$ cat src/rtl/mux32_pkg.sv
// Shared constants and a lane-extraction helper for the 32:1 registered select mux.
package mux32_pkg;

   localparam int N_LANES    = 32;
   localparam int HALF_LANES = 16;
   localparam int SEL_W      = 5;
   localparam int MAX_W      = 64;

   // Returns lane idx (w bits wide, zero-extended) of a packed N_LANES-lane vector.
   function automatic logic [MAX_W-1:0] lane_of(input logic [N_LANES*MAX_W-1:0] vec,
                                                 input int idx, input int w);
      logic [MAX_W-1:0] r;
      r = '0;
      for (int b = 0; b < MAX_W; b++) begin
         if (b < w) r[b] = vec[idx*w + b];
      end
      return r;
   endfunction

endpackage

$ cat src/rtl/mux_16.sv
// Sixteen-lane select built as a four-level tree of mux_2; sel[0] picks at the leaves.
module mux_16
   import mux32_pkg::*;
#(
   parameter int DATA_W = 1
) (
   input  logic [HALF_LANES*DATA_W-1:0] in_data,
   input  logic [3:0]                   sel,
   output logic [DATA_W-1:0]            out_data
);

   logic [8*DATA_W-1:0] lvl1;
   logic [4*DATA_W-1:0] lvl2;
   logic [2*DATA_W-1:0] lvl3;

   for (genvar i = 0; i < 8; i++) begin : g_lvl1
      mux_2 #(.DATA_W(DATA_W)) u_mux (
         .in_data (in_data[i*2*DATA_W +: 2*DATA_W]),
         .sel     (sel[0]),
         .out_data(lvl1[i*DATA_W +: DATA_W])
      );
   end

   for (genvar i = 0; i < 4; i++) begin : g_lvl2
      mux_2 #(.DATA_W(DATA_W)) u_mux (
         .in_data (lvl1[i*2*DATA_W +: 2*DATA_W]),
         .sel     (sel[1]),
         .out_data(lvl2[i*DATA_W +: DATA_W])
      );
   end

   for (genvar i = 0; i < 2; i++) begin : g_lvl3
      mux_2 #(.DATA_W(DATA_W)) u_mux (
         .in_data (lvl2[i*2*DATA_W +: 2*DATA_W]),
         .sel     (sel[2]),
         .out_data(lvl3[i*DATA_W +: DATA_W])
      );
   end

   mux_2 #(.DATA_W(DATA_W)) u_root (
      .in_data (lvl3),
      .sel     (sel[3]),
      .out_data(out_data)
   );

endmodule

$ cat src/rtl/mux_2.sv
// Two-lane select: out_data = sel ? lane 1 : lane 0.
module mux_2 #(
   parameter int DATA_W = 1
) (
   input  logic [2*DATA_W-1:0] in_data,
   input  logic                sel,
   output logic [DATA_W-1:0]   out_data
);

   assign out_data = sel ? in_data[DATA_W +: DATA_W] : in_data[0 +: DATA_W];

endmodule

$ cat src/rtl/mux32_sel_reg.sv
// Registered 32:1 lane select, one-cycle latency with valid flag.
// Define MUX32_COMB_OUT_EN to add the zero-latency comb_data output.
module mux32_sel_reg
   import mux32_pkg::*;
#(
   parameter int DATA_W = 1
) (
   input  logic                      clk,
   input  logic                      reset_n,
   input  logic [N_LANES*DATA_W-1:0] in_data,
   input  logic [SEL_W-1:0]          sel,
   input  logic                      in_valid,
   output logic [DATA_W-1:0]         out_data,
`ifdef MUX32_COMB_OUT_EN
   output logic [DATA_W-1:0]         comb_data,
`endif
   output logic                      out_valid
);

   logic [DATA_W-1:0] lo_p0;
   logic [DATA_W-1:0] hi_p0;
   logic [DATA_W-1:0] result_p0;

   mux_16 #(.DATA_W(DATA_W)) u_lo (
      .in_data (in_data[0 +: HALF_LANES*DATA_W]),
      .sel     (sel[3:0]),
      .out_data(lo_p0)
   );

   mux_16 #(.DATA_W(DATA_W)) u_hi (
      .in_data (in_data[HALF_LANES*DATA_W +: HALF_LANES*DATA_W]),
      .sel     (sel[3:0]),
      .out_data(hi_p0)
   );

   mux_2 #(.DATA_W(DATA_W)) u_half (
      .in_data ({hi_p0, lo_p0}),
      .sel     (sel[4]),
      .out_data(result_p0)
   );

`ifdef MUX32_COMB_OUT_EN
   assign comb_data = result_p0;
`endif

   // p0 -> output register; data holds while in_valid is low
   always_ff @(posedge clk or negedge reset_n) begin
      if (!reset_n) begin
         out_data  <= '0;
         out_valid <= 1'b0;
      end else begin
         out_valid <= in_valid;
         if (in_valid) out_data <= result_p0;
      end
   end

endmodule

$ cat config.mk
export PLATFORM = ihp-sg13g2
export DESIGN_NAME = mux32_sel_reg
export DESIGN_NICKNAME = d
export VERILOG_FILES = /design/src/rtl/mux32_pkg.sv /design/src/rtl/mux_16.sv /design/src/rtl/mux_2.sv /design/src/rtl/mux32_sel_reg.sv
export SDC_FILE = /design/constraint.sdc
export NUM_CORES = 1
export LEC_CHECK = 0
export BUFFER_PORTS_ARGS = -buffer_cell sg13g2_buf_4
export CORE_AREA = 20 20 83 86
export CTS_CLUSTER_DIAMETER = 60
export DETAILED_ROUTE_END_ITERATION = 10
export DIE_AREA = 0 0 103 106
export PLACE_DENSITY = 0.41
export REMOVE_ABC_BUFFERS = 1
export SLEW_MARGIN = 20
export SYNTH_ARGS = -nofsm -noshare
export SYNTH_HDL_FRONTEND = slang
export SYNTH_HIERARCHICAL = 1
export SYNTH_SLANG_ARGS = --single-unit
$ cat constraint.sdc
create_clock -name clk -period 1.5 [get_ports clk]
set_input_delay 0.075 -clock clk [delete_from_list [all_inputs] [get_ports clk]]
set_output_delay 0.075 -clock clk [all_outputs]
set_load 0.02 [all_outputs]
==> impl_metrics.toml, run 1 <==
[floorplanning]
tap_cells = 0
dieArea_sq_um = 10900
rows = 16
fp.dieH_microns = 106
design.core.area_sq_um = 3770
io_pins = 42
dieWidth_microns = 103
initial_core_util_pct = 18.0

[worst_hold_path]
holdPathEnd = "out_valid"
min_path_type = "in -> reg"
min_path_cells = 1
min_from = "in_valid"

[routing]
num_vias = 391
wirelength_metal2_mm = 1.12
drt-initial-drc-count = 12
post-route-drc-count = 0
dr.pass1.iters = 3
via_per_inst = 4.89
finalWirelength_mm = 2.27
ant_nets = 0
routedWlPerCell_microns = 28.4
route.metal3.wl_mm = 1.15
route.metal4.wl_microns = 0

[yosys]
avgSynthCellArea_sq_um = 20.0
yosys.area.top_type = "mux2_1"
syn_area_sq_um = 679
yosysUniqueCellTypes = 2
synthCells = 34
synth-seq-cells = 2
synthTopCellsByArea = "mux2_1 86%, dfrbpq_1 14%"
ys_warn_count = 36
synth_top_area_share_pct = 85.6
seq_area_frac_synth_pct = 14.4

[clock_tree]
cts_root_buf = "buf_2"
post_cts_resized = 0
clock_path_buffers = 2
htree_levels = 1
cts_buffers = 3
cts_tree = "done"
postCtsSetupRepairBufs = 0
cts_sinks = 2
path_clk_slew_ns = 0.02
clk-insertion-delay-late_ns = 0.13
ctsHoldBuffers = 0

[worst_setup_path]
rrSetupSlack_ns = 1.10
crit_arrival_ns = 1.07
crit_type = "in -> reg"
worst-path-max-fanout = 5
worstSetupEndpointType = "flip-flop"
crit_required_ns = 1.51
crit-reg2reg-capture = "out_data"
r2r_cells = 1
cp-start-kind = "primary input"
timing.rr.start = "out_data"

[power]
power_density_nw_per_um2 = 214
leakagePower_uw = 0.167
internal_power_uw = 224
p_sw_share_pct = 20.4
p_comb_share_pct = 50.2
p_switching_uw = 57.4
seq_power_share_pct = 29.1
vdd.ir_drop.worst_mv = 0.547
clkPwrFrac_pct = 20.7

[timing]
relSlewSlack_pct = 94.6
tns_ns = 0
period_needed_ns = 1.06
rsz0062_at_grt = "false"
period_share_pct = 70.5
final_max_slew_viol_count = 0
fmaxAchievable_ghz = 0.946
hold_viol_final = 0
max_slew.worst_pin.slew_ns = 0.137
drv_fanout = 0
finalSetupViolations = 0
skew_ns = 0

[grt]
grt_max_degree = 9
antenna_found_initial = 0
grt_first_pass_wirelength_mm = 3.38
track_usage_pct = 3.01
grt_pass1_vias = 483
grt_overflow = 0

[layout]
layout.nets = 122
area_growth_pct = 94.1
ff_latch_area_sq_um = 98.0
stdcell_count = 80
insertedDiodeCount = 0
utilization_pct = 34.9
multiInputGateArea_sq_um = 581
drive_gt1_share_pct = 56.3
fill_cells = 249

[flow_run]
max-cap-violations = 0

[run_status]
status = "complete, no violations"

[placement]
dp_hpwl_mm = 2.07
numPortBuffers = 41
gp_congestion = 0.532
dp_cells = 77
-- power by group through the flow --
stage	clock network, uW	logic, uW	registers, uW
2_1_floorplan	0	59.8	86.2
3_3_place_gp	0	143	82.6
3_5_place_dp	0	143	82.6
4_1_cts	59.0	143	82.2
5_1_grt	65.2	152	82.8
6_report	58.3	141	82.0
-- worst max-delay path by stage --
stage / start / endpoint / slack [ns] / cells after the start
2_1_floorplan: sel[0] / out_data / 0.62 / 6
3_3_place_gp: sel[0] / out_data / 0.30 / 8
3_5_place_dp: sel[0] / out_data / 0.29 / 8
4_1_cts: sel[0] / out_data / 0.43 / 8
5_1_grt: sel[0] / out_data / 0.36 / 8
6_report: sel[0] / out_data / 0.44 / 8
-- cells by family after synthesis --
logic type    synth area share [%]
flip-flops                    14.4
multiplexers                  85.6
-- cell usage after synthesis --
master / instances
mux2_1: 32
dfrbpq_1: 2
-- final cells by class --
type / instances / area share, %
repair buffers: 43 / 46.4
clock buffers: 3 / 2.07
multi-input cells: 32 / 44.1
flip-flops and latches: 2 / 7.44
-- registers in the layout, summed over array words and instances (netlist names) --
| register | flops |
|---|---|
| out_data | 1 |
| out_valid | 1 |
-- worst max-delay path: stages --
cell    delay [ns]
buf_4         0.08
buf_1         0.15
mux2_1        0.19
mux2_1        0.12
mux2_1        0.12
mux2_1        0.12
mux2_1        0.11
mux2_1        0.11
-- cells in the final DEF (no fill, tap or decap) --
master	n
buf_1	1
buf_4	41
dfrbpq_1	2
buf_2	4
mux2_1	32
-- per-stage QoR --
step                setup WS [ns]  hold WS [ns]  power [uW]  cell area, sq um
floorplan                   0.623         0.107         146               679
global placement            0.303         0.174         225              1290
detailed placement          0.287         0.174         226              1290
CTS                         0.428        0.0380         285              1320
global route                0.357        0.0298         300              1320
finish                      0.443        0.0382         282              1320
-- routing by layer --
layer,vias to the layer above,GRT usage (%),part of all wire [%]
Metal1,228,-,-
Metal2,163,6.90,49
Metal3,0,5.33,51
Metal4,0,0,0
Metal5,-,0,0
No activity file was read; power rests on OpenSTA's default activity.
==> run 2, diff against run 1 <==
- ABC_AREA: not set -> 1
- CORE_AREA: 20 20 83 86 -> 20 20 84 87
- DIE_AREA: 0 0 103 106 -> 0 0 104 107
- PLACE_DENSITY: 0.41 -> 0.58
- clock period: 1.5 -> 1 ns (I/O delays scaled with it)
==> impl_metrics.toml, run 2 <==
[placement]
dp_cells = 178
gp_congestion = 0.525
numPortBuffers = 41
dp_hpwl_mm = 2.71

[layout]
layout_common_cells = "96 x nand2_2, 42 x buf_4, 32 x inv_2"
utilization_pct = 51.3
fill_cells = 262
layout.nets = 223
area_growth_pct = 53.0
stdcell_count = 181
ff_latch_area_sq_um = 98.0
layout_commonest_cell = "nand2_2"
multiInputGateArea_sq_um = 1050
drive_gt1_share_pct = 97.2
insertedDiodeCount = 0
reg_top3 = "out_data x1, out_valid x1"

[routing]
routedWlPerCell_microns = 16.2
drt-initial-drc-count = 26
via_per_inst = 4.09
ant_nets = 0
finalWirelength_mm = 2.93
route.metal4.wl_microns = 37
num_vias = 740
route.metal3.wl_mm = 1.10
dr.pass1.iters = 4
post-route-drc-count = 0
wirelength_metal2_mm = 1.79

[grt]
track_usage_pct = 4.09
use_metal3_pct = 5.36
grt_pass1_vias = 845
antenna_found_initial = 0
use_metal4_pct = 0
top_usage_layer = "Metal2"
use_metal2_pct = 12.1
grt_max_degree = 9
grt_overflow = 0
grt_first_pass_wirelength_mm = 5.07

[yosys]
syn_area_sq_um = 1380
seq_area_frac_synth_pct = 7.12
synth-seq-cells = 2
ys_top_cells_by_count = "96 x nand2_2, 32 x inv_2, 2 x dfrbpq_1"
synth_flop_cell = "dfrbpq_1"
synthCells = 130
ys_warn_count = 36
yosysUniqueCellTypes = 3
avgSynthCellArea_sq_um = 10.6
synth_most_common_cell = "nand2_2"
yosys.area.top_type = "nand2_2"
synthTopCellsByArea = "nand2_2 76%, inv_2 17%, dfrbpq_1 7.1%"
synth_top_area_share_pct = 76.0

[clock_tree]
path_clk_slew_ns = 0.02
cts_buffers = 3
postCtsSetupRepairBufs = 0
clock_path_buffers = 2
cts_tree = "done"
post_cts_resized = 0
cts_root_buf = "buf_2"
htree_levels = 1
ctsHoldBuffers = 0
clk-insertion-delay-late_ns = 0.13
cts_sinks = 2

[floorplanning]
io_pins = 42
initial_core_util_pct = 33.5
fp.dieH_microns = 107
design.core.area_sq_um = 4100
rows = 17
tap_cells = 0
dieArea_sq_um = 11100
dieWidth_microns = 104

[timing]
finalSetupViolations = 0
rsz0062_at_grt = "false"
relSlewSlack_pct = 96.4
hold-worst-slack_ns = 0.0235
period_share_pct = 79.2
hold_viol_final = 0
period_needed_ns = 0.792
max_slew.worst_pin.slew_ns = 0.0912
tns_ns = 0
fmaxAchievable_ghz = 1.26
skew_ns = 0
final_max_slew_viol_count = 0
drv_fanout = 0

[worst_hold_path]
min_path_type = "in -> reg"

[worst_setup_path]
crit_type = "in -> reg"
worstSetupEndpointType = "flip-flop"
cp-start-kind = "primary input"
crit_required_ns = 1.01
worst-path-max-fanout = 8
crit_arrival_ns = 0.81

[power]
leakagePower_uw = 0.144
vdd.ir_drop.worst_mv = 3.45
finalPower_uw = 502
power_density_nw_per_um2 = 239

[flow_run]
max-cap-violations = 0

[run_status]
status = "complete, no violations"
run 2: cell type report:
type                    instances  area share [%]
inverters                      32            11.0
multi-input cells              96            49.7
clock buffers                   3            1.29
repair buffers                 48            33.4
flip-flops and latches          2            4.66
run 2: final timing paths:
kind                           from         to  slack [ns]  cells past startpoint
max                          sel[0]   out_data        0.21                     15
min in group asynchronous   reset_n   out_data        0.10                      1
max reg2reg                out_data   out_data        0.62                      2
max in group asynchronous   reset_n  out_valid        0.88                      1
min                        in_valid  out_valid        0.02                      1
min reg2reg                out_data   out_data        0.28                      2
run 2: power by group:
part	total, uW	internal (uW)	switching, uW
Clock	84.1	58.0	26.0
Combinational	300	163	136
Sequential	118	116	2.57
run 2: critical path: stages:
cell and delay (ns):
buf_4 0.10, buf_1 0.13, inv_2 0.05, nand2_2 0.03, nand2_2 0.04, nand2_2 0.04
nand2_2 0.04, nand2_2 0.04, nand2_2 0.04, nand2_2 0.04, nand2_2 0.05, nand2_2 0.03
nand2_2 0.05, nand2_2 0.03, nand2_2 0.04
run 2: kinds of logic after synthesis:
logic type             Yosys count  share of synthesized area, %
flip-flops                       2                          7.12
AND/OR/NAND/NOR                 96                          76.0
buffers and inverters           32                          16.9
run 2: stage by stage:
stage	setup WS (ns)	instance area, sq um
2_1_floorplan	0.372	1380
3_3_place_gp	0.0758	2080
3_5_place_dp	0.0674	2080
4_1_cts	0.200	2100
5_1_grt	0.124	2100
6_report	0.208	2100
run 2: routing by layer:
layer	share of wire, %	vias to the layer above
Metal3	37	2
Metal5	0	-
Metal4	1.3	0
Metal2	61	274
Metal1	-	464
==> run 3, diff against run 2 <==
- clock period: 1 -> 0.8 ns (I/O delays scaled with it)
==> impl_metrics.toml, run 3 (synthesis gave the netlist of run 2 again) <==
[timing]
final_max_slew_viol_count = 0
finalSetupViolations = 0
fmaxAchievable_ghz = 1.34
skew_ns = 0
period_share_pct = 93.2
rsz0062_at_grt = "false"
hold_viol_final = 0
relSlewSlack_pct = 97.3
max_slew.worst_pin.slew_ns = 0.0685
period_needed_ns = 0.745
drv_fanout = 0
hold-worst-slack_ns = 0.0174
tns_ns = 0

[power]
vdd.ir_drop.worst_mv = 3.26
power_density_nw_per_um2 = 293
leakagePower_uw = 0.139

[grt]
grt_overflow = 0
grt_first_pass_wirelength_mm = 5.16
grt_max_degree = 9
track_usage_pct = 4.17
grt_pass1_vias = 848
antenna_found_initial = 0

[routing]
via_per_inst = 4.22
num_vias = 780
routedWlPerCell_microns = 16.7
dr.pass1.iters = 3
drt-initial-drc-count = 23
post-route-drc-count = 0
finalWirelength_mm = 3.10
ant_nets = 0

[placement]
numPortBuffers = 41
gp_congestion = 0.526
dp_hpwl_mm = 2.88

[floorplanning]
initial_core_util_pct = 33.5
io_pins = 42
dieWidth_microns = 104
tap_cells = 0
dieArea_sq_um = 11100
fp.dieH_microns = 107
rows = 17
design.core.area_sq_um = 4100

[clock_tree]
htree_levels = 1
clk-insertion-delay-late_ns = 0.12
cts_buffers = 3
cts_sinks = 2
cts_tree = "done"
cts_root_buf = "buf_2"
postCtsSetupRepairBufs = 0
path_clk_slew_ns = 0.02
ctsHoldBuffers = 0
clock_path_buffers = 2

[worst_setup_path]
worstSetupEndpointType = "flip-flop"
rrSetupSlack_ns = 0.41
crit_required_ns = 0.81
cp-start-kind = "primary input"
worst-path-max-fanout = 8
crit_arrival_ns = 0.75
crit_type = "in -> reg"

[layout]
fill_cells = 252
area_growth_pct = 63.7
insertedDiodeCount = 0
layout_common_cells = "96 x nand2_2, 40 x buf_4, 32 x inv_2"
drive_gt1_share_pct = 96.8
reg_top3 = "out_data x1, out_valid x1"
layout.nets = 227
layout_commonest_cell = "nand2_2"

[worst_hold_path]
min_path_type = "in -> reg"

[flow_run]
max-cap-violations = 0

[run_status]
status = "complete, no violations"
[run 3: worst paths after layout]
kind                          start   endpoint  cells past startpoint
setup / recovery             sel[0]   out_data                     15
min in group asynchronous   reset_n   out_data                      1
setup reg to reg           out_data   out_data                      2
hold reg to reg            out_data   out_data                      2
max in group asynchronous   reset_n  out_valid                      1
hold / removal             in_valid  out_valid                      1
[run 3: layout make-up]
type	count	area (sq um)	share of cell area, %
clock buffers	3	27.2	1.21
repair buffers	52	849	37.7
inverters	32	232	10.3
flip-flops and latches	2	98.0	4.35
multi-input cells	96	1050	46.4
[run 3: repair_timing]
| item | CTS | global route |
|---|---|---|
| pin swaps | 0 | 2 |
| resized for setup | 6 | 1 |
| endpoints found under the setup margin | 1 | 1 |
[run 3: through the flow]
step	worst slack, ns	util, %	area, sq um	std cells	total power [uW]
6_report	0.0546	54.9	2250	185	660
5_1_grt	0.0000213	54.9	2250	185	709
4_1_cts	0.0415	54.5	2240	186	663
3_5_place_dp	-0.148	52.5	2150	183	546
3_3_place_gp	-0.117	52.5	2150	183	537
2_1_floorplan	0.182	-	1380	130	327
[run 3: power breakdown]
part / total [uW] / internal [uW] / switching [uW]
Clock: 100 / 72.4 / 27.6
Sequential: 148 / 145 / 3.26
Combinational: 412 / 234 / 178
[run 3: critical path, stage by stage]
cell and delay [ns]:
buf_8 0.08, buf_16 0.08, buf_8 0.07, nand2_2 0.03, nand2_2 0.05, nand2_2 0.03, nand2_2 0.05, nand2_2 0.03
nand2_2 0.04, nand2_2 0.04, nand2_2 0.04, nand2_2 0.04, nand2_2 0.05, nand2_2 0.03, nand2_2 0.04
[run 3: metal layers]
metal | up-vias | part of all wire [%] | routed length [microns] | global-route usage (%)
Metal3 | 0 | 39 | 1190 | 5.55
Metal2 | 309 | 61 | 1900 | 12.2
Metal5 | - | 0 | 0 | 0
Metal1 | 471 | - | - | -
Metal4 | 0 | 0 | 0 | 0
